Note: the PDK is modified. The flow below ran on IHP SG13G2 with a modified .lib file, in which the cells' delays, pin capacitances and power were randomly rescaled. The results are therefore not those of the original IHP SG13G2. The other PDK files (.lef, .gds, wire RC) are unchanged.

### config.mk
export PLATFORM = ihp-sg13g2
export DESIGN_NAME = mem_access_ctrl
export DESIGN_NICKNAME = d
export VERILOG_FILES = /design/src/rtl/mem_ctrl_pkg.sv /design/src/rtl/mem_align_check.sv /design/src/rtl/mem_access_ctrl.sv
export SDC_FILE = /design/constraint.sdc
export NUM_CORES = 1
export LEC_CHECK = 0
export BUFFER_PORTS_ARGS = -buffer_cell sg13g2_buf_4
export CORE_MARGIN = 22
export CORE_UTILIZATION = 46
export CTS_CLUSTER_DIAMETER = 150
export DETAILED_ROUTE_END_ITERATION = 10
export GPL_ROUTABILITY_DRIVEN = 0
export HOLD_SLACK_MARGIN = 0.08
export LIB_FILES = /design/modified/sg13g2_stdcell_typ_1p20V_25C.lib
export PLACE_DENSITY = 0.87
export SLEW_MARGIN = 20
export SYNTH_ARGS = -nofsm -noshare
export SYNTH_HDL_FRONTEND = slang
export SYNTH_SLANG_ARGS = --single-unit
### constraint.sdc
create_clock -name clk -period 2.05 [get_ports clk]
set_clock_uncertainty 0.1 [all_clocks]
set_input_delay 0.5125 -clock clk [delete_from_list [all_inputs] [get_ports clk]]
set_output_delay 0.5125 -clock clk [all_outputs]
set_load 0.01 [all_outputs]
### src/rtl/mem_ctrl_pkg.sv
// Shared encodings for the unified-memory access controller: FSM states,
// RISC-V load/store width codes and the reset instruction.
package mem_ctrl_pkg;

    typedef enum logic [1:0] {
        FETCH = 2'd0,
        DATA  = 2'd1,
        HALT  = 2'd2
    } state_t;

    localparam logic [2:0] F3_B  = 3'b000;  // LB / SB
    localparam logic [2:0] F3_H  = 3'b001;  // LH / SH
    localparam logic [2:0] F3_W  = 3'b010;  // LW / SW
    localparam logic [2:0] F3_BU = 3'b100;  // LBU
    localparam logic [2:0] F3_HU = 3'b101;  // LHU

    localparam logic [31:0] NOP_WORD = 32'h0000_0013;

endpackage

### src/rtl/mem_align_check.sv
// Flags a halfword access on an odd address or a word access not on a
// 4-byte boundary; byte accesses and unknown width codes never trap.
module mem_align_check
    import mem_ctrl_pkg::*;
(
    input  logic [2:0] fun3,
    input  logic [1:0] addr,
    output logic       misaligned
);

    always_comb begin
        misaligned = 1'b0;
        case (fun3)
            F3_H, F3_HU: misaligned = addr[0];
            F3_W:        misaligned = |addr;
            default:     misaligned = 1'b0;
        endcase
    end

endmodule

### src/rtl/mem_access_ctrl.sv
// Time-multiplexes the single-ported memory between instruction fetch and the
// MEM-stage load/store, alternating FETCH and DATA cycles until a halt.
module mem_access_ctrl
    import mem_ctrl_pkg::*;
#(
    parameter int          ADDR_W    = 6,
    parameter logic [31:0] NOP_INSTR = NOP_WORD
) (
    input  logic              clk,
    input  logic              rst,
    input  logic [31:0]       pc,
    input  logic              ex_mem_read,
    input  logic              ex_mem_write,
    input  logic [2:0]        ex_fun3,
    input  logic [31:0]       ex_addr,
    input  logic [31:0]       ex_wdata,
    input  logic              halt_req,
    output logic              mem_read,
    output logic              mem_write,
    output logic [2:0]        mem_fun3,
    output logic [ADDR_W-1:0] mem_addr,
    output logic [31:0]       mem_wdata,
    input  logic [31:0]       mem_rdata,
    output logic [31:0]       instr,
    output logic [31:0]       load_data,
    output logic              stage_en,
    output logic              misalign,
    output logic              halted
);

    state_t state, state_nxt;
    logic   addr_misaligned;
    logic   unused_addr_bits;

    assign unused_addr_bits = ^{pc[31:ADDR_W+2], pc[1:0], ex_addr[31:ADDR_W]};

    mem_align_check u_align (
        .fun3       (ex_fun3),
        .addr       (ex_addr[1:0]),
        .misaligned (addr_misaligned)
    );

    always_ff @(posedge clk) begin
        if (rst) state <= FETCH;
        else     state <= state_nxt;
    end

    always_comb begin
        state_nxt = state;
        mem_read  = 1'b0;
        mem_write = 1'b0;
        mem_fun3  = '0;
        mem_addr  = '0;
        mem_wdata = '0;
        stage_en  = 1'b0;
        misalign  = 1'b0;
        halted    = 1'b0;
        case (state)
            FETCH: begin
                state_nxt = DATA;
                mem_addr  = pc[ADDR_W+1:2];
            end
            DATA: begin
                state_nxt = halt_req ? HALT : FETCH;
                mem_fun3  = ex_fun3;
                mem_addr  = ex_addr[ADDR_W-1:0];
                mem_wdata = ex_wdata;
                misalign  = (ex_mem_read | ex_mem_write) & addr_misaligned;
                // A simultaneous read and write is resolved in favour of the store.
                mem_write = ex_mem_write & ~misalign;
                mem_read  = ex_mem_read & ~ex_mem_write & ~misalign;
                stage_en  = 1'b1;
            end
            HALT: begin
                halted = 1'b1;
            end
            default: state_nxt = FETCH;
        endcase
        // Reset must never let a pending store reach the memory.
        if (rst) begin
            mem_read  = 1'b0;
            mem_write = 1'b0;
            mem_fun3  = '0;
            mem_addr  = '0;
            mem_wdata = '0;
            stage_en  = 1'b0;
            misalign  = 1'b0;
            halted    = 1'b0;
        end
    end

    always_ff @(posedge clk) begin
        if (rst)                instr <= NOP_INSTR;
        else if (state == FETCH) instr <= mem_rdata;
    end

    always_ff @(posedge clk) begin
        if (rst)               load_data <= '0;
        else if (state == DATA) load_data <= mem_read ? mem_rdata : '0;
    end

endmodule

### ihp-sg13g2_excerpts/config.mk
# From ihp-sg13g2/config.mk (excerpt)
# The design's config.mk overrides what is set with ?=.
export DONT_USE_CELLS += \
sg13g2_lgcp_1 \
sg13g2_sighold \
sg13g2_slgcp_1 \
sg13g2_dfrbp_2
export IO_PLACER_V ?= Metal2
export IO_PLACER_H ?= Metal3
export CORE_MARGIN ?= 17.5
export PLACE_DENSITY ?= 0.65
export MIN_ROUTING_LAYER    ?= Metal2
export MAX_ROUTING_LAYER    ?= Metal5
### ihp-sg13g2_excerpts/tech.lef
# From ihp-sg13g2/lef/sg13g2_tech.lef (excerpt)
LAYER Metal2
  TYPE ROUTING ;
  DIRECTION VERTICAL ;
  PITCH 0.48 ;
  WIDTH 0.20 ;
END Metal2
LAYER Metal3
  TYPE ROUTING ;
  DIRECTION HORIZONTAL ;
  PITCH 0.42 ;
  WIDTH 0.20 ;
END Metal3
LAYER Metal4
  TYPE ROUTING ;
  DIRECTION VERTICAL ;
  PITCH 0.48 ;
  WIDTH 0.20 ;
END Metal4
LAYER Metal5
  TYPE ROUTING ;
  DIRECTION HORIZONTAL ;
  PITCH 0.42 ;
  WIDTH 0.20 ;
END Metal5
# From ihp-sg13g2/lef/sg13g2_stdcell.lef (excerpt)
SITE CoreSite
  CLASS CORE ;
  SIZE 0.48 BY 3.78 ;
END CoreSite
### ihp-sg13g2_excerpts/setRC.tcl
# From ihp-sg13g2/setRC.tcl (excerpt)
# Resistance in kohm and capacitance in pF, per um of wire. Final timing uses extracted values instead.
set_layer_rc -layer Metal2 -resistance 2.53519E-03 -capacitance 1.69121E-04
set_layer_rc -layer Metal3 -resistance 1.54329E-03 -capacitance 1.82832E-04
set_layer_rc -layer Metal4 -resistance 6.31424E-04 -capacitance 1.66454E-04
set_layer_rc -layer Metal5 -resistance 6.84051E-04 -capacitance 8.57431E-05
set_wire_rc -signal -resistance 2.07259E-03 -capacitance 1.73072E-04
set_wire_rc -clock -resistance 2.48603E-03 -capacitance 1.44812E-04
### ihp-sg13g2_excerpts/modified/cells.lib
/* modified .lib: these are not the original PDK's values */
/* An excerpt, not the whole library; the values are the modified ones that the flow read. It holds,
   for a selection of cell families, the type with the most total area after synthesis of run 1.
   Some cells of the worst setup path after synthesis of run 1 are included. Delay tables are given
   for some arcs of that path, cut to the rows and columns near its slews and loads. Further tables
   are examples, with their first few index points only. Other cells, attributes and tables are
   omitted. */
/* /design/modified/sg13g2_stdcell_typ_1p20V_25C.lib (modified) */
library (sg13g2_stdcell_typ_1p20V_25C) {
  delay_model : table_lookup;
  capacitive_load_unit (1,pf);
  leakage_power_unit : "1pW";
  time_unit : "1ns";
  voltage_unit : "1V";
  nom_voltage : 1.2;
  power_lut_template (POWER_7x7ds1) {
    variable_1 : input_transition_time;
    variable_2 : total_output_net_capacitance;
  }
  lu_table_template (TIMING_DELAY_7x7ds1) {
    variable_1 : input_net_transition;
    variable_2 : total_output_net_capacitance;
  }
  power_lut_template (passive_POWER_7x1ds1) {
    variable_1 : input_transition_time;
  }
  cell (sg13g2_a21o_1) {
    area : 12.7008;
    cell_leakage_power : 109.224;
    pin (X) {
      direction : "output";
      function : "((A1*A2)+B1)";
      max_capacitance : 0.3;
      timing () {
        related_pin : "A1";
        timing_sense : positive_unate;
        timing_type : combinational;
        cell_rise (TIMING_DELAY_7x7ds1) {
          index_1 ("0.0186, 0.0966");
          index_2 ("0.001, 0.0234");
          values ( \
            "0.102576, 0.192354", \
            "0.148137, 0.238073" \
          );
        }
      }
    }
    pin (A1) {
      direction : "input";
      capacitance : 0.0026904;
      rise_capacitance : 0.00268288;
      fall_capacitance : 0.00269794;
    }
    pin (A2) {
      direction : "input";
      capacitance : 0.00277927;
      rise_capacitance : 0.00282288;
      fall_capacitance : 0.00273565;
    }
    pin (B1) {
      direction : "input";
      capacitance : 0.00260531;
      rise_capacitance : 0.002669;
      fall_capacitance : 0.00254164;
    }
  }
  cell (sg13g2_and2_1) {
    area : 9.072;
    cell_leakage_power : 100.455;
    pin (X) {
      direction : "output";
      function : "(A*B)";
      max_capacitance : 0.3;
      timing () {
        related_pin : "A";
        timing_sense : positive_unate;
        timing_type : combinational;
        cell_rise (TIMING_DELAY_7x7ds1) {
          index_1 ("0.0186, 0.0966");
          index_2 ("0.001, 0.0234, 0.039");
          values ( \
            "0.0609937, 0.124275, 0.164482", \
            "0.0906082, 0.154785, 0.194922" \
          );
        }
      }
      internal_power () {
        related_pin : "B";
        rise_power (POWER_7x7ds1) {
          index_1 ("0.0186, 0.0966");
          index_2 ("0.001, 0.0234, 0.039");
          values ( \
            "0.0074695, 0.00785422, 0.00785646", \
            "0.00723385, 0.00757823, 0.00767032" \
          );
        }
      }
    }
    pin (A) {
      direction : "input";
      capacitance : 0.00203405;
      rise_capacitance : 0.0020355;
      fall_capacitance : 0.00203259;
    }
    pin (B) {
      direction : "input";
      capacitance : 0.0020289;
      rise_capacitance : 0.0020716;
      fall_capacitance : 0.00198619;
    }
  }
  cell (sg13g2_buf_1) {
    area : 7.2576;
    cell_leakage_power : 78.3251;
    pin (X) {
      direction : "output";
      function : "A";
      max_capacitance : 0.3;
    }
    pin (A) {
      direction : "input";
      capacitance : 0.00217285;
      rise_capacitance : 0.00220102;
      fall_capacitance : 0.00214469;
    }
  }
  cell (sg13g2_buf_8) {
    area : 23.5872;
    pin (X) {
      direction : "output";
      function : "A";
      max_capacitance : 2.4;
      timing () {
        related_pin : "A";
        timing_sense : positive_unate;
        timing_type : combinational;
        cell_rise (TIMING_DELAY_7x7ds1) {
          index_1 ("0.174, 0.3294");
          index_2 ("0.001, 0.1872");
          values ( \
            "0.1029, 0.169003", \
            "0.133844, 0.20383" \
          );
        }
        cell_fall (TIMING_DELAY_7x7ds1) {
          index_1 ("0.0186, 0.0966, 0.174");
          index_2 ("0.001, 0.1872, 0.312");
          values ( \
            "0.0548455, 0.111868, 0.142943", \
            "0.0871723, 0.145247, 0.176374", \
            "0.108695, 0.168653, 0.199793" \
          );
        }
      }
    }
    pin (A) {
      direction : "input";
      capacitance : 0.00822315;
      rise_capacitance : 0.0083605;
      fall_capacitance : 0.00808581;
    }
  }
  cell (sg13g2_dfrbpq_1) {
    area : 48.9888;
    cell_leakage_power : 377.782;
    pin (Q) {
      direction : "output";
      function : "IQ";
      max_capacitance : 0.3;
      timing () {
        related_pin : "CLK";
        timing_sense : non_unate;
        timing_type : rising_edge;
        cell_rise (TIMING_DELAY_7x7ds1) {
          index_1 ("0.0186, 0.0966");
          index_2 ("0.001, 0.0234");
          values ( \
            "0.115671, 0.163951", \
            "0.143473, 0.192179" \
          );
        }
      }
    }
    pin (CLK) {
      direction : "input";
      capacitance : 0.00218805;
      rise_capacitance : 0.00234579;
      fall_capacitance : 0.00200402;
      internal_power () {
        rise_power (passive_POWER_7x1ds1) {
          index_1 ("0.0186, 0.0966, 0.174");
          values ( \
            "0.00983165, 0.00948784, 0.00951134" \
          );
        }
      }
    }
    pin (D) {
      direction : "input";
      capacitance : 0.0011215;
      rise_capacitance : 0.00111353;
      fall_capacitance : 0.00112948;
    }
    pin (RESET_B) {
      direction : "input";
      capacitance : 0.00401846;
      rise_capacitance : 0.00402631;
      fall_capacitance : 0.00401192;
    }
    ff (IQ,IQN) {
      clear : "RESET_B'";
      clocked_on : "CLK";
      next_state : "D";
    }
  }
  cell (sg13g2_inv_1) {
    area : 5.4432;
    cell_leakage_power : 33.3917;
    pin (Y) {
      direction : "output";
      function : "!(A)";
      max_capacitance : 0.3;
      timing () {
        related_pin : "A";
        timing_sense : negative_unate;
        timing_type : combinational;
        cell_rise (TIMING_DELAY_7x7ds1) {
          index_1 ("0.0186, 0.0966");
          index_2 ("0.001, 0.0234, 0.039");
          values ( \
            "0.0164518, 0.0679175, 0.10251", \
            "0.0318667, 0.101903, 0.137874" \
          );
        }
      }
    }
    pin (A) {
      direction : "input";
      capacitance : 0.00220794;
      rise_capacitance : 0.00224778;
      fall_capacitance : 0.0021681;
    }
  }
  cell (sg13g2_mux2_1) {
    area : 18.144;
    cell_leakage_power : 108.389;
    pin (X) {
      direction : "output";
      function : "(!S*A0)+(S*A1)";
      max_capacitance : 0.3;
      timing () {
        related_pin : "A0";
        timing_sense : positive_unate;
        timing_type : combinational;
        cell_rise (TIMING_DELAY_7x7ds1) {
          index_1 ("0.0186, 0.0966, 0.174");
          index_2 ("0.001, 0.0234, 0.039");
          values ( \
            "0.087094, 0.164946, 0.213881", \
            "0.126244, 0.204463, 0.253504", \
            "0.152886, 0.232089, 0.281288" \
          );
        }
      }
    }
    pin (A0) {
      direction : "input";
      capacitance : 0.00241908;
      rise_capacitance : 0.00245602;
      fall_capacitance : 0.00238213;
    }
    pin (A1) {
      direction : "input";
      capacitance : 0.00250961;
      rise_capacitance : 0.0025464;
      fall_capacitance : 0.00247282;
    }
    pin (S) {
      direction : "input";
      capacitance : 0.00439377;
      rise_capacitance : 0.00443403;
      fall_capacitance : 0.00435351;
    }
  }
  cell (sg13g2_nand2_1) {
    area : 7.2576;
    cell_leakage_power : 64.9965;
    pin (Y) {
      direction : "output";
      function : "!(A*B)";
      max_capacitance : 0.3;
      internal_power () {
        related_pin : "B";
        rise_power (POWER_7x7ds1) {
          index_1 ("0.0186, 0.0966, 0.174");
          index_2 ("0.001, 0.0234, 0.039");
          values ( \
            "0.00186061, 0.00200133, 0.00197779", \
            "0.0017151, 0.00187149, 0.00187645", \
            "0.00182606, 0.00181267, 0.00184806" \
          );
        }
      }
    }
    pin (A) {
      direction : "input";
      capacitance : 0.0026262;
      rise_capacitance : 0.00266415;
      fall_capacitance : 0.00258824;
    }
    pin (B) {
      direction : "input";
      capacitance : 0.00271009;
      rise_capacitance : 0.00281739;
      fall_capacitance : 0.00260278;
    }
  }
  cell (sg13g2_nand3_1) {
    area : 9.072;
    pin (Y) {
      direction : "output";
      function : "!(A*B*C)";
      max_capacitance : 0.3;
      timing () {
        related_pin : "B";
        timing_sense : negative_unate;
        timing_type : combinational;
        cell_fall (TIMING_DELAY_7x7ds1) {
          index_1 ("0.0186, 0.0966");
          index_2 ("0.001, 0.0234");
          values ( \
            "0.0538479, 0.190529", \
            "0.0800939, 0.225296" \
          );
        }
      }
    }
    pin (A) {
      direction : "input";
      capacitance : 0.00262059;
      rise_capacitance : 0.00265332;
      fall_capacitance : 0.00258786;
    }
    pin (B) {
      direction : "input";
      capacitance : 0.00273864;
      rise_capacitance : 0.00283457;
      fall_capacitance : 0.0026427;
    }
    pin (C) {
      direction : "input";
      capacitance : 0.00271104;
      rise_capacitance : 0.00282123;
      fall_capacitance : 0.00260086;
    }
  }
  cell (sg13g2_nor2_1) {
    area : 7.2576;
    cell_leakage_power : 34.8279;
    pin (Y) {
      direction : "output";
      function : "!(A+B)";
      max_capacitance : 0.3;
    }
    pin (A) {
      direction : "input";
      capacitance : 0.00258458;
      rise_capacitance : 0.00256035;
      fall_capacitance : 0.0026088;
    }
    pin (B) {
      direction : "input";
      capacitance : 0.0024812;
      rise_capacitance : 0.00254385;
      fall_capacitance : 0.00241854;
    }
  }
  cell (sg13g2_nor2_2) {
    area : 10.8864;
    pin (Y) {
      direction : "output";
      function : "!(A+B)";
      max_capacitance : 0.3;
      timing () {
        related_pin : "B";
        timing_sense : negative_unate;
        timing_type : combinational;
        cell_rise (TIMING_DELAY_7x7ds1) {
          index_1 ("0.0186, 0.0966");
          index_2 ("0.001, 0.0234");
          values ( \
            "0.0273336, 0.0873991", \
            "0.0453947, 0.117253" \
          );
        }
      }
    }
    pin (A) {
      direction : "input";
      capacitance : 0.00493282;
      rise_capacitance : 0.00489396;
      fall_capacitance : 0.00497168;
    }
    pin (B) {
      direction : "input";
      capacitance : 0.00476367;
      rise_capacitance : 0.00488845;
      fall_capacitance : 0.00463888;
    }
  }
  cell (sg13g2_nor4_2) {
    area : 21.7728;
    pin (Y) {
      direction : "output";
      function : "!(A+B+C+D)";
      max_capacitance : 0.6;
      timing () {
        related_pin : "D";
        timing_sense : negative_unate;
        timing_type : combinational;
        cell_rise (TIMING_DELAY_7x7ds1) {
          index_1 ("0.0186, 0.0966, 0.174");
          index_2 ("0.001, 0.0468");
          values ( \
            "0.054794, 0.299124", \
            "0.0761527, 0.321667", \
            "0.0918808, 0.345696" \
          );
        }
      }
    }
    pin (A) {
      direction : "input";
      capacitance : 0.00489505;
      rise_capacitance : 0.0048385;
      fall_capacitance : 0.00495159;
    }
    pin (B) {
      direction : "input";
      capacitance : 0.00485959;
      rise_capacitance : 0.00484484;
      fall_capacitance : 0.00487432;
    }
    pin (C) {
      direction : "input";
      capacitance : 0.00482125;
      rise_capacitance : 0.00484513;
      fall_capacitance : 0.00479737;
    }
    pin (D) {
      direction : "input";
      capacitance : 0.00470387;
      rise_capacitance : 0.00486088;
      fall_capacitance : 0.00454687;
    }
  }
  cell (sg13g2_o21ai_1) {
    area : 9.072;
    cell_leakage_power : 58.2544;
    pin (Y) {
      direction : "output";
      function : "!((A1+A2)*B1)";
      max_capacitance : 0.3;
      timing () {
        related_pin : "A1";
        timing_sense : negative_unate;
        timing_type : combinational;
        cell_rise (TIMING_DELAY_7x7ds1) {
          index_1 ("0.0186, 0.0966, 0.174");
          index_2 ("0.001, 0.0234, 0.039");
          values ( \
            "0.0608258, 0.203501, 0.301195", \
            "0.086767, 0.232989, 0.330942", \
            "0.103634, 0.258226, 0.356537" \
          );
        }
      }
    }
    pin (A1) {
      direction : "input";
      capacitance : 0.00343898;
      rise_capacitance : 0.00353346;
      fall_capacitance : 0.0033445;
    }
    pin (A2) {
      direction : "input";
      capacitance : 0.00340741;
      rise_capacitance : 0.00359809;
      fall_capacitance : 0.00321673;
    }
    pin (B1) {
      direction : "input";
      capacitance : 0.00327382;
      rise_capacitance : 0.00336561;
      fall_capacitance : 0.00318203;
    }
  }
  cell (sg13g2_or2_1) {
    area : 9.072;
    cell_leakage_power : 44.809;
    pin (X) {
      direction : "output";
      function : "(A+B)";
      max_capacitance : 0.3;
      timing () {
        related_pin : "A";
        timing_sense : positive_unate;
        timing_type : combinational;
        cell_rise (TIMING_DELAY_7x7ds1) {
          index_1 ("0.0186, 0.0966");
          index_2 ("0.001, 0.0234");
          values ( \
            "0.043966, 0.095426", \
            "0.0729537, 0.124822" \
          );
        }
      }
    }
    pin (A) {
      direction : "input";
      capacitance : 0.00283906;
      rise_capacitance : 0.00282819;
      fall_capacitance : 0.00284992;
    }
    pin (B) {
      direction : "input";
      capacitance : 0.00264169;
      rise_capacitance : 0.0027013;
      fall_capacitance : 0.00258206;
    }
  }
  cell (sg13g2_tiehi) {
    area : 7.2576;
    cell_leakage_power : 33.0977;
    pin (L_HI) {
      direction : "output";
      function : "1";
    }
  }
}
The following results are with the modified .lib, not the original.
* The excerpt's cells in the synthesized netlist of run 1
** Cells by type
- dfrbpq_1 :: count 66, area of all instances 3233.3 µm²
- and2_1 :: count 68, area of all instances 616.9 µm²
- nand2_1 :: count 64, area of all instances 464.5 µm²
- a21o_1 :: count 33, area of all instances 419.1 µm²
- buf_1 :: count 18, area of all instances 130.6 µm²
- buf_8 :: count 4, area of all instances 94.3 µm²
- mux2_1 :: count 3, area of all instances 54.4 µm²
- or2_1 :: count 5, area of all instances 45.4 µm²
- inv_1 :: count 5, area of all instances 27.2 µm²
- nor2_1 :: count 3, area of all instances 21.8 µm²
- nor4_2 :: count 1, area of all instances 21.8 µm²
- nor2_2 :: count 1, area of all instances 10.9 µm²
- nand3_1 :: count 1, area of all instances 9.1 µm²
- o21ai_1 :: count 1, area of all instances 9.1 µm²
- tiehi :: count 1, area of all instances 7.3 µm²
- other types (6) :: count 48, area of all instances 440.9 µm²
- total :: count 322, area of all instances 5606.5 µm²

* Cell delays on the worst setup path before layout of run 1
OpenSTA, ideal clock, no wires.
** Start of the path
- Kind :: input to output
- Input arrival :: 0.5125 ns
** Arcs
- buf_8 :: arc A -> X, edge in and out fall -> fall, input transition 0.0000 ns, output load 0.0272 pF, arc delay 0.0551 ns, output arrival 0.5676 ns
- nor2_2 :: arc B -> Y, edge in and out fall -> rise, input transition 0.0218 ns, output load 0.0049 pF, arc delay 0.0386 ns, output arrival 0.6063 ns
- nand3_1 :: arc B -> Y, edge in and out rise -> fall, input transition 0.0354 ns, output load 0.0070 pF, arc delay 0.0963 ns, output arrival 0.7025 ns
- nor4_2 :: arc D -> Y, edge in and out fall -> rise, input transition 0.0861 ns, output load 0.0336 pF, arc delay 0.2476 ns, output arrival 0.9502 ns
- buf_8 :: arc A -> X, edge in and out rise -> rise, input transition 0.2971 ns, output load 0.0354 pF, arc delay 0.1402 ns, output arrival 1.0904 ns
** End of the path
- Arrival time :: 1.0904 ns
- Data required time :: 1.4375 ns
- Setup slack :: 0.3471 ns

The following results are with the modified .lib, not the original.
==> run_results.csv, run 1 <==
group,metric,value,unit
status,status,"finished with violations",
status,violations,"max-fanout violations",
timing,worst_pin_slew,0.356,ns
synth,synth_area_leaders,"dfrbpq_1 (58%), and2_1 (11%), nand2_1 (8.3%)",
grt,grt.metal2_usage,25.2,%
die,rows,29,
clock_network,cts_tree,"done",
clock_network,postCtsSetupBuffers,0,
route,routedWlPerCell,26.3,um
grt,antenna_found_initial,0,
clock_network,htreeDepth,4,
layout,final_common_cell,"buf_4",
grt,grt_max_degree,17,
grt,busiest_layer,"Metal2",
synth,syn_area_per_cell,17.4,um^2
timing,fmax,552,MHz
synth,yosys.area.top_type,"dfrbpq_1",
route,drc,0,
power,power_density,330,nW/um^2
route,routed_via_density,4.84,
synth,yosysSeqAreaShare,57.7,%
synth,yosysUniqueCellTypes,21,
layout,ff_latch_area,3230,um^2
layout,antenna_cells,0,
layout,n_fill_cell,499,
setup_path,crit_arrival,1.20,ns
timing,hold_viol_final,0,
route,drtIter0Drc,156,
timing,setup_ws,0.238,ns
grt,metal3_usage,14.0,%
grt,track_usage,9.45,%
timing,finalCritPeriodShare,88.4,%
layout,layout_common_cells,"buf_4 (194), and2_1 (68), dfrbpq_1 (66), tiehi (66), nand2_1 (64)",
timing,rsz0062_at_grt,"no",
timing,slew_headroom,85.8,%
timing,final.min_clock_period,1.81,ns
clock_network,clkLatencyLatePin,0.27,ns
timing,drv_slew,0,
grt,overflow,0,
route,routed_wl,16.3,mm
placement,dpl.hpwl,14.0,mm
clock_network,hold_buffers,0,
die,die_x,154,um
synth,ys.warnings.count,1,
clock_network,cts_resized,0,
power,p_leak,168,nW
placement,dp_slack,0.240,ns
setup_path,critPathCaptureType,"output port",
layout,synthToLayoutAreaGrowth,66.4,%
synth,synth_top_area_share,57.7,%
layout,multi_input_area,2100,um^2
power,ir_drop,4.52,mV
die,coreArea,12000,um^2
grt,grt_pass1_vias,3206,
hold_path,hp-class,"register to register",
die,boundaryPins,246,
layout,drive_gt1_share,34.3,%
synth,synth_seq_cells,66,
setup_path,cp.required,1.44,ns
die,nWellTaps,0,
setup_path,start_kind,"input port",
setup_path,crit_fanout,8,
layout,nets,742,
clock_network,clock_path_buffers,2,
route,antenna_left,0,
clock_network,clkTransAtPathRegs,0.03,ns
timing,tns,0,ns
timing,drv_fanout,1,
placement,port_buffers,193,
die,start_util,46.5,%
die,die_y,154,um
clock_network,cts-root-buf,"buf_4",
clock_network,cts_sinks,66,
synth,synthCells,322,
die,die_area,23800,um^2
grt,use_metal4,0,%
clock_network,cts_made_buffers,17,
route,drtPass1Iterations,4,
route,vias,2990,
flow_run,drv_cap,0,
setup_path,crit_type,"input port to output port",
grt,grt_pass1_wl,24.4,mm
timing,setup_viol,0,
synth,synth_area,5610,um^2
## flip-flops by register name, indices dropped and copies added, names as in the netlist
register and flops:
instr 32, load_data 32, state 2
## critical path, stage by stage
cell,delay [ns]
buf_4,0.06
nor2_2,0.04
and2_1,0.16
buf_1,0.12
buf_1,0.12
and2_1,0.11
buf_4,0.08
## path summary, 6_finish.rpt
check	end	slack, ns	startpoint	cells past startpoint
hold reg to reg	instr[15]$_SDFFE_PP0P_	0.15	instr[15]$_SDFFE_PP0P_	2
hold / removal	instr[15]$_SDFFE_PP0P_	0.15	instr[15]$_SDFFE_PP0P_	2
setup reg to reg	load_data[24]$_SDFFE_PP0P_	0.71	state[1]$_SDFFE_PP0N_	7
setup / recovery	mem_wdata[21]	0.24	rst	7
## cell type report
cell class	instances	share of cell area [%]
multi-input combinational	227	22.6
clock inverter	14	0.817
clock buffer	17	4.20
inverter	5	0.292
tie	66	5.13
timing repair buffer	223	32.4
sequential	66	34.6
## cells by family (layout without fill, tap and decap cells)
family | after synthesis | in the layout | synth area share (%)
and+or+nand+nor | 153 | 153 | 22.9
other | 1 | 66 | 0.129
DFF | 66 | 66 | 57.7
muxes | 3 | 3 | 0.971
AOI/OAI and AO/OA | 71 | 71 | 13.6
buffers and inverters | 28 | 259 | 4.66
## power by group
part,internal [mW],switching [mW]
logic,0.252,0.191
registers,1.62,0.0240
clock network,0.657,0.334
total,2.53,0.548
## synth_stat cells
cell type,number
buf_8,4
a21o_1,33
nand3b_1,1
nor3_1,2
nor4_1,1
nand3_1,1
buf_2,1
nand2_1,64
nor2_1,3
a21oi_1,37
dfrbpq_1,66
o21ai_1,1
and2_1,68
nand2b_1,6
nor2_2,1
nor4_2,1
buf_1,18
inv_1,5
or2_1,5
tiehi,1
mux2_1,3
## routing by layer
| layer | share of wire [%] | wire length [um] |
|---|---|---|
| Metal2 | 58 | 9400 |
| Metal3 | 42 | 6760 |
| Metal4 | 0.60 | 98 |
| Metal5 | 0 | 0 |
## per-stage QoR
step | util [%] | total power, mW | instance area [um^2] | hold WS [ns] | instances
after floorplan | - | 1.81 | 6080 | 0.150 | 387
after global placement | 73.6 | 2.09 | 8860 | 0.145 | 587
final | 77.4 | 3.08 | 9330 | 0.154 | 618
after global routing | 77.4 | 3.19 | 9330 | 0.171 | 618
after CTS | 77.4 | 3.10 | 9330 | 0.155 | 618
after detailed placement | 73.6 | 2.10 | 8860 | 0.150 | 587
(Power assumes the default switching activity.)
==> inputs of run 2 (changes only) <==
Settings changed: REMOVE_ABC_BUFFERS from default to 1.
Clock period 2.05 ns to 2.25 ns, I/O delays scaled along.
The following results are with the modified .lib, not the original.
==> run 2 against run 1 <==
Net effect: the run still ends with max-fanout violations unresolved; via count shrank 3.0%; cell count increased by 0.16%; core utilization is 0.090 points higher; sequential cell count stayed put; first-iteration DRC count decreased by 6.4%; count of clock-buffer cells in the layout is the same; die area stayed put; critical path depth up 1; sequential power fell by 9%; largest power group unchanged.
==> run_results.csv, run 2 (synthesis results as in run 1) <==
group,metric,value,unit
layout,antenna_cells,0,
grt,overflow,0,
timing,hold_viol_final,0,
grt,antenna_found_initial,0,
route,top_layer,"Metal4",
die,rows,29,
die,nWellTaps,0,
route,drtIter0Drc,146,
route,routedWlPerCell,26.3,um
grt,grt_pass1_vias,3091,
setup_path,r2r_end,"load_data[4]$_SDFFE_PP0P_",
setup_path,critPathCaptureType,"output port",
hold_path,hold_depth,2,
route,routed_wl,16.3,mm
power,power.total,2.80,mW
setup_path,worstPathCellList,"buf_4, nor2_2, and2_1, buf_1, buf_1, buf_1, and2_1, buf_4",
setup_path,crit_fanout,8,
placement,port_buffers,193,
timing,setup_viol,0,
timing,final.min_clock_period,2.04,ns
timing,rsz0062_at_grt,"no",
clock_network,cts_resized,0,
clock_network,cts_tree,"done",
layout,finalCoreUtilization,77.5,%
timing,finalCritPeriodShare,90.6,%
setup_path,crit_top_cell,"buf_1",
setup_path,cp.required,1.59,ns
flow_run,drv_cap,0,
status,violations,"max-fanout violations",
grt,grt_max_degree,17,
timing,fmax,491,MHz
setup_path,cpMaxStageDelayCell,"buf_1",
clock_network,cts_sinks,66,
setup_path,r2r_setup_slack,0.84,ns
timing,setup_ws,0.212,ns
die,start_util,46.5,%
setup_path,r2r-start,"state[1]$_SDFFE_PP0N_",
timing,tns,0,ns
die,die_area,23800,um^2
hold_path,hp-class,"register to register",
layout,final_common_cell,"buf_4",
clock_network,htreeDepth,4,
setup_path,crit_arrival,1.38,ns
route,dr_wl_metal4,161,um
grt,track_usage,9.33,%
clock_network,cts-root-buf,"buf_4",
power,ir_drop,3.97,mV
die,coreArea,12000,um^2
route,routed_via_density,4.69,
setup_path,start_kind,"input port",
layout,synthToLayoutAreaGrowth,66.6,%
setup_path,crit_type,"input port to output port",
power,p_leak,165,nW
layout,n_fill_cell,523,
route,wl_metal3,8.23,mm
die,die_y,154,um
hold_path,min_from,"instr[26]$_SDFFE_PP0P_",
placement,dpl.hpwl,14.3,mm
die,die_x,154,um
route,antenna_left,0,
timing,worst_pin_slew,0.475,ns
route,vias,2901,
clock_network,postCtsSetupBuffers,0,
layout,multi_input_area,2100,um^2
setup_path,r2r_cells,7,
hold_path,worstHoldEndpoint,"instr[26]$_SDFFE_PP0P_",
die,boundaryPins,246,
layout,layout_common_cells,"buf_4 (194), and2_1 (68), dfrbpq_1 (66), tiehi (66), nand2_1 (64)",
power,power_density,300,nW/um^2
placement,dp_slack,0.212,ns
route,drtPass1Iterations,4,
timing,drv_slew,0,
clock_network,cts_made_buffers,17,
layout,ff_latch_area,3230,um^2
status,status,"finished with violations",
route,drc,0,
clock_network,clkLatencyLatePin,0.27,ns
route,drt-metal2-wl,7.90,mm
setup_path,cp_slowest_stage_delay,0.13,ns
timing,slew_headroom,81.0,%
layout,drive_gt1_share,34.6,%
layout,nets,743,
layout,top_regs,"instr: 32 flops, load_data: 32 flops, state: 2 flops",
timing,drv_fanout,1,
clock_network,hold_buffers,0,
clock_network,clkTransAtPathRegs,0.03,ns
grt,grt_pass1_wl,23.8,mm
clock_network,clock_path_buffers,2,
## run 2: cell count changes in the layout (fill, tap and decap cells not counted)
| cell | before | now |
|---|---|---|
| buf_2 | 0 | 2 |
| buf_1 | 30 | 29 |
## run 2: power breakdown
group | total, mW | internal (mW) | switching, mW
combinational | 0.403 | 0.230 | 0.172
clock | 0.896 | 0.598 | 0.298
sequential | 1.50 | 1.48 | 0.0228
## run 2: metrics by stage
| stage | std cells | area, um^2 | hold slack (ns) |
|---|---|---|---|
| finish | 619 | 9340 | 0.155 |
| global route | 619 | 9340 | 0.166 |
| CTS | 619 | 9340 | 0.154 |
| detailed placement | 588 | 8870 | 0.149 |
| global placement | 588 | 8870 | 0.145 |
| floorplan | 364 | 5840 | 0.149 |
## run 2: cell type report
type | instances | area share [%]
Multi-Input combinational cell | 227 | 22.5
Inverter | 5 | 0.291
Timing Repair Buffer | 224 | 32.4
Sequential cell | 66 | 34.6
Clock inverter | 14 | 0.816
Clock buffer | 17 | 4.19
Tie cell | 66 | 5.13
## run 2: critical path, delay by kind of cell
| kind | cells | cell delay (ns) |
|---|---|---|
| simple gates | 3 | 0.29 |
| buf+inv | 5 | 0.52 |
## run 2: routing by layer
layer	GRT usage, %	up-vias
Metal1	-	1609
Metal2	21.4	1262
Metal3	16.2	30
Metal4	0.233	0
Metal5	0	-
## run 2: worst max path at each step
stage,start,endpoint,slack (ns),cells past startpoint
2_1_floorplan,ex_fun3[1],mem_read,0.26,3
3_3_place_gp,rst,mem_wdata[0],0.26,8
3_5_place_dp,rst,mem_wdata[0],0.21,8
4_1_cts,rst,mem_wdata[14],0.21,8
5_1_grt,rst,mem_wdata[14],0.13,8
6_report,rst,mem_wdata[14],0.21,8
==> inputs of run 3 (changes only) <==
Settings changed: CELL_PAD_IN_SITES_DETAIL_PLACEMENT from default to 1, CELL_PAD_IN_SITES_GLOBAL_PLACEMENT from default to 1, CORE_UTILIZATION 46 to 34, PLACE_DENSITY 0.87 to default, PLACE_DENSITY_LB_ADDON from default to 0.1.
The following results are with the modified .lib, not the original.
==> run 3 against run 2 <==
Net effect: the flow still finishes with violations (max-fanout violations); cell count grew 0.16%; register-to-register slack better by 0.02 ns; first-iteration DRC count is 53% lower; combinational power increased by 1%; worst hold slack got worse by 0.0052 ns; count of clock-buffer cells in the layout did not move; routed wire length up 7.6%; clock power up 2.7%; non-clock buffer count increased by 1; total power up 0.94%; critical path type unchanged.
==> run_results.csv, run 3 (synthesis results as in run 1) <==
group,metric,value,unit
grt,grt_max_degree,17,
clock_network,postCtsSetupBuffers,0,
grt,grt_pass1_wl,25.4,mm
route,routed_via_density,4.66,
clock_network,hold_buffers,0,
die,start_util,35.1,%
route,drt-metal2-wl,8.53,mm
setup_path,critPathCaptureType,"output port",
setup_path,crit_fanout,8,
setup_path,r2r_cells,6,
hold_path,hp-class,"register to register",
clock_network,clkLatencyLatePin,0.28,ns
die,boundaryPins,246,
setup_path,r2r-start,"state[0]$_SDFFE_PP0N_",
setup_path,r2r_end,"load_data[26]$_SDFFE_PP0P_",
clock_network,clock_path_buffers,2,
power,ir_drop,6.78,mV
setup_path,r2r_setup_slack,0.86,ns
timing,final.min_clock_period,1.96,ns
placement,dp_slack,0.271,ns
layout,top_regs,"instr: 32 flops, load_data: 32 flops, state: 2 flops",
route,vias,2888,
die,coreArea,16000,um^2
layout,layout_common_cells,"buf_4 (194), and2_1 (68), dfrbpq_1 (66), tiehi (66), nand2_1 (64)",
setup_path,crit_end,"mem_wdata[21]",
timing,setup_ws,0.285,ns
timing,drv_fanout,1,
power,clock_power_share,32.5,%
timing,fmax,509,MHz
clock_network,clkTransAtPathRegs,0.03,ns
timing,finalCritPeriodShare,87.3,%
layout,nets,744,
route,antenna_left,0,
power,power.total,2.83,mW
route,drc,0,
placement,port_buffers,193,
route,dr_wl_metal4,27,um
layout,synthToLayoutAreaGrowth,66.7,%
power,p_leak,267,nW
clock_network,cts_resized,0,
clock_network,htreeDepth,4,
timing,slew_headroom,89.1,%
layout,final_common_cell,"buf_4",
setup_path,crit_type,"input port to output port",
die,die_x,172,um
route,top_layer,"Metal4",
clock_network,cts_made_buffers,17,
clock_network,cts_sinks,66,
layout,drive_gt1_share,34.2,%
power,power_density,303,nW/um^2
power,p_comb_share,14.4,%
grt,antenna_found_initial,0,
power,switching_share,18.3,%
power,power_frac_seq,53.1,%
grt,track_usage,8.04,%
die,nWellTaps,0,
clock_network,cts-root-buf,"buf_4",
route,drtPass1Iterations,4,
setup_path,crit_arrival,1.30,ns
route,routedWlPerCell,28.2,um
route,routed_wl,17.5,mm
hold_path,hold_depth,2,
timing,drv_slew,0,
grt,grt_pass1_vias,3262,
status,violations,"max-fanout violations",
timing,holdWs,0.150,ns
clock_network,cts_tree,"done",
timing,worst_pin_slew,0.274,ns
power,p_sw,518,uW
route,drtIter0Drc,68,
die,die_area,29700,um^2
setup_path,start_kind,"input port",
layout,antenna_cells,0,
flow_run,drv_cap,0,
timing,tns,0,ns
die,die_y,172,um
timing,rsz0062_at_grt,"no",
setup_path,critPathLaunch,"rst",
power,internal_power,2.31,mW
placement,dpl.hpwl,15.2,mm
timing,setup_viol,0,
setup_path,cp.required,1.59,ns
die,rows,33,
status,status,"finished with violations",
timing,hold_viol_final,0,
route,wl_metal3,8.96,mm
grt,overflow,0,
run 3: changes by cell type in the layout (fill, tap and decap cells not counted):
cell,previous run,this run
buf_2,2,0
buf_1,29,32
run 3: per-layer routing:
metal | GRT usage [%] | vias to the layer above
Metal5 | 0 | -
Metal4 | 0 | 0
Metal3 | 14.0 | 6
Metal2 | 18.6 | 1262
Metal1 | - | 1620
run 3: worst min-delay path by stage:
stage	start	endpoint	slack, ns
floorplan	instr[10]$_SDFFE_PP0P_	instr[10]$_SDFFE_PP0P_	0.15
global placement	instr[31]$_SDFFE_PP0P_	instr[31]$_SDFFE_PP0P_	0.14
detailed placement	instr[31]$_SDFFE_PP0P_	instr[31]$_SDFFE_PP0P_	0.15
CTS	instr[31]$_SDFFE_PP0P_	instr[31]$_SDFFE_PP0P_	0.15
global route	instr[30]$_SDFFE_PP0P_	instr[30]$_SDFFE_PP0P_	0.17
finish	instr[31]$_SDFFE_PP0P_	instr[31]$_SDFFE_PP0P_	0.15
run 3: area by class of cell:
type	instances	area, um^2
Clock buffer	17	392
Clock inverter	14	76.2
Fill cell	1077	6640
Inverter	5	27.2
Multi-Input combinational cell	227	2100
Sequential cell	66	3230
Tie cell	66	479
Timing Repair Buffer	225	3030
run 3: critical path: stages:
cell    delay, ns
buf_4        0.06
nor2_2       0.05
and2_1       0.10
buf_1        0.12
buf_1        0.10
buf_1        0.12
and2_1       0.11
buf_4        0.08
run 3: metrics by stage:
| stage | cell area, um^2 | utilization [%] | cells |
|---|---|---|---|
| 2_1_floorplan | 5840 | - | 364 |
| 3_3_place_gp | 8880 | 55.5 | 589 |
| 3_5_place_dp | 8880 | 55.5 | 589 |
| 4_1_cts | 9350 | 58.5 | 620 |
| 5_1_grt | 9350 | 58.5 | 620 |
| 6_report | 9350 | 58.5 | 620 |
run 3: power by group through the flow:
stage	Clock, mW	Combinational (mW)	Sequential, mW
detailed placement	0	0.411	1.51
global route	0.989	0.446	1.51
floorplan	0	0.110	1.52
CTS	0.940	0.413	1.50
finish	0.920	0.407	1.50
global placement	0	0.403	1.51
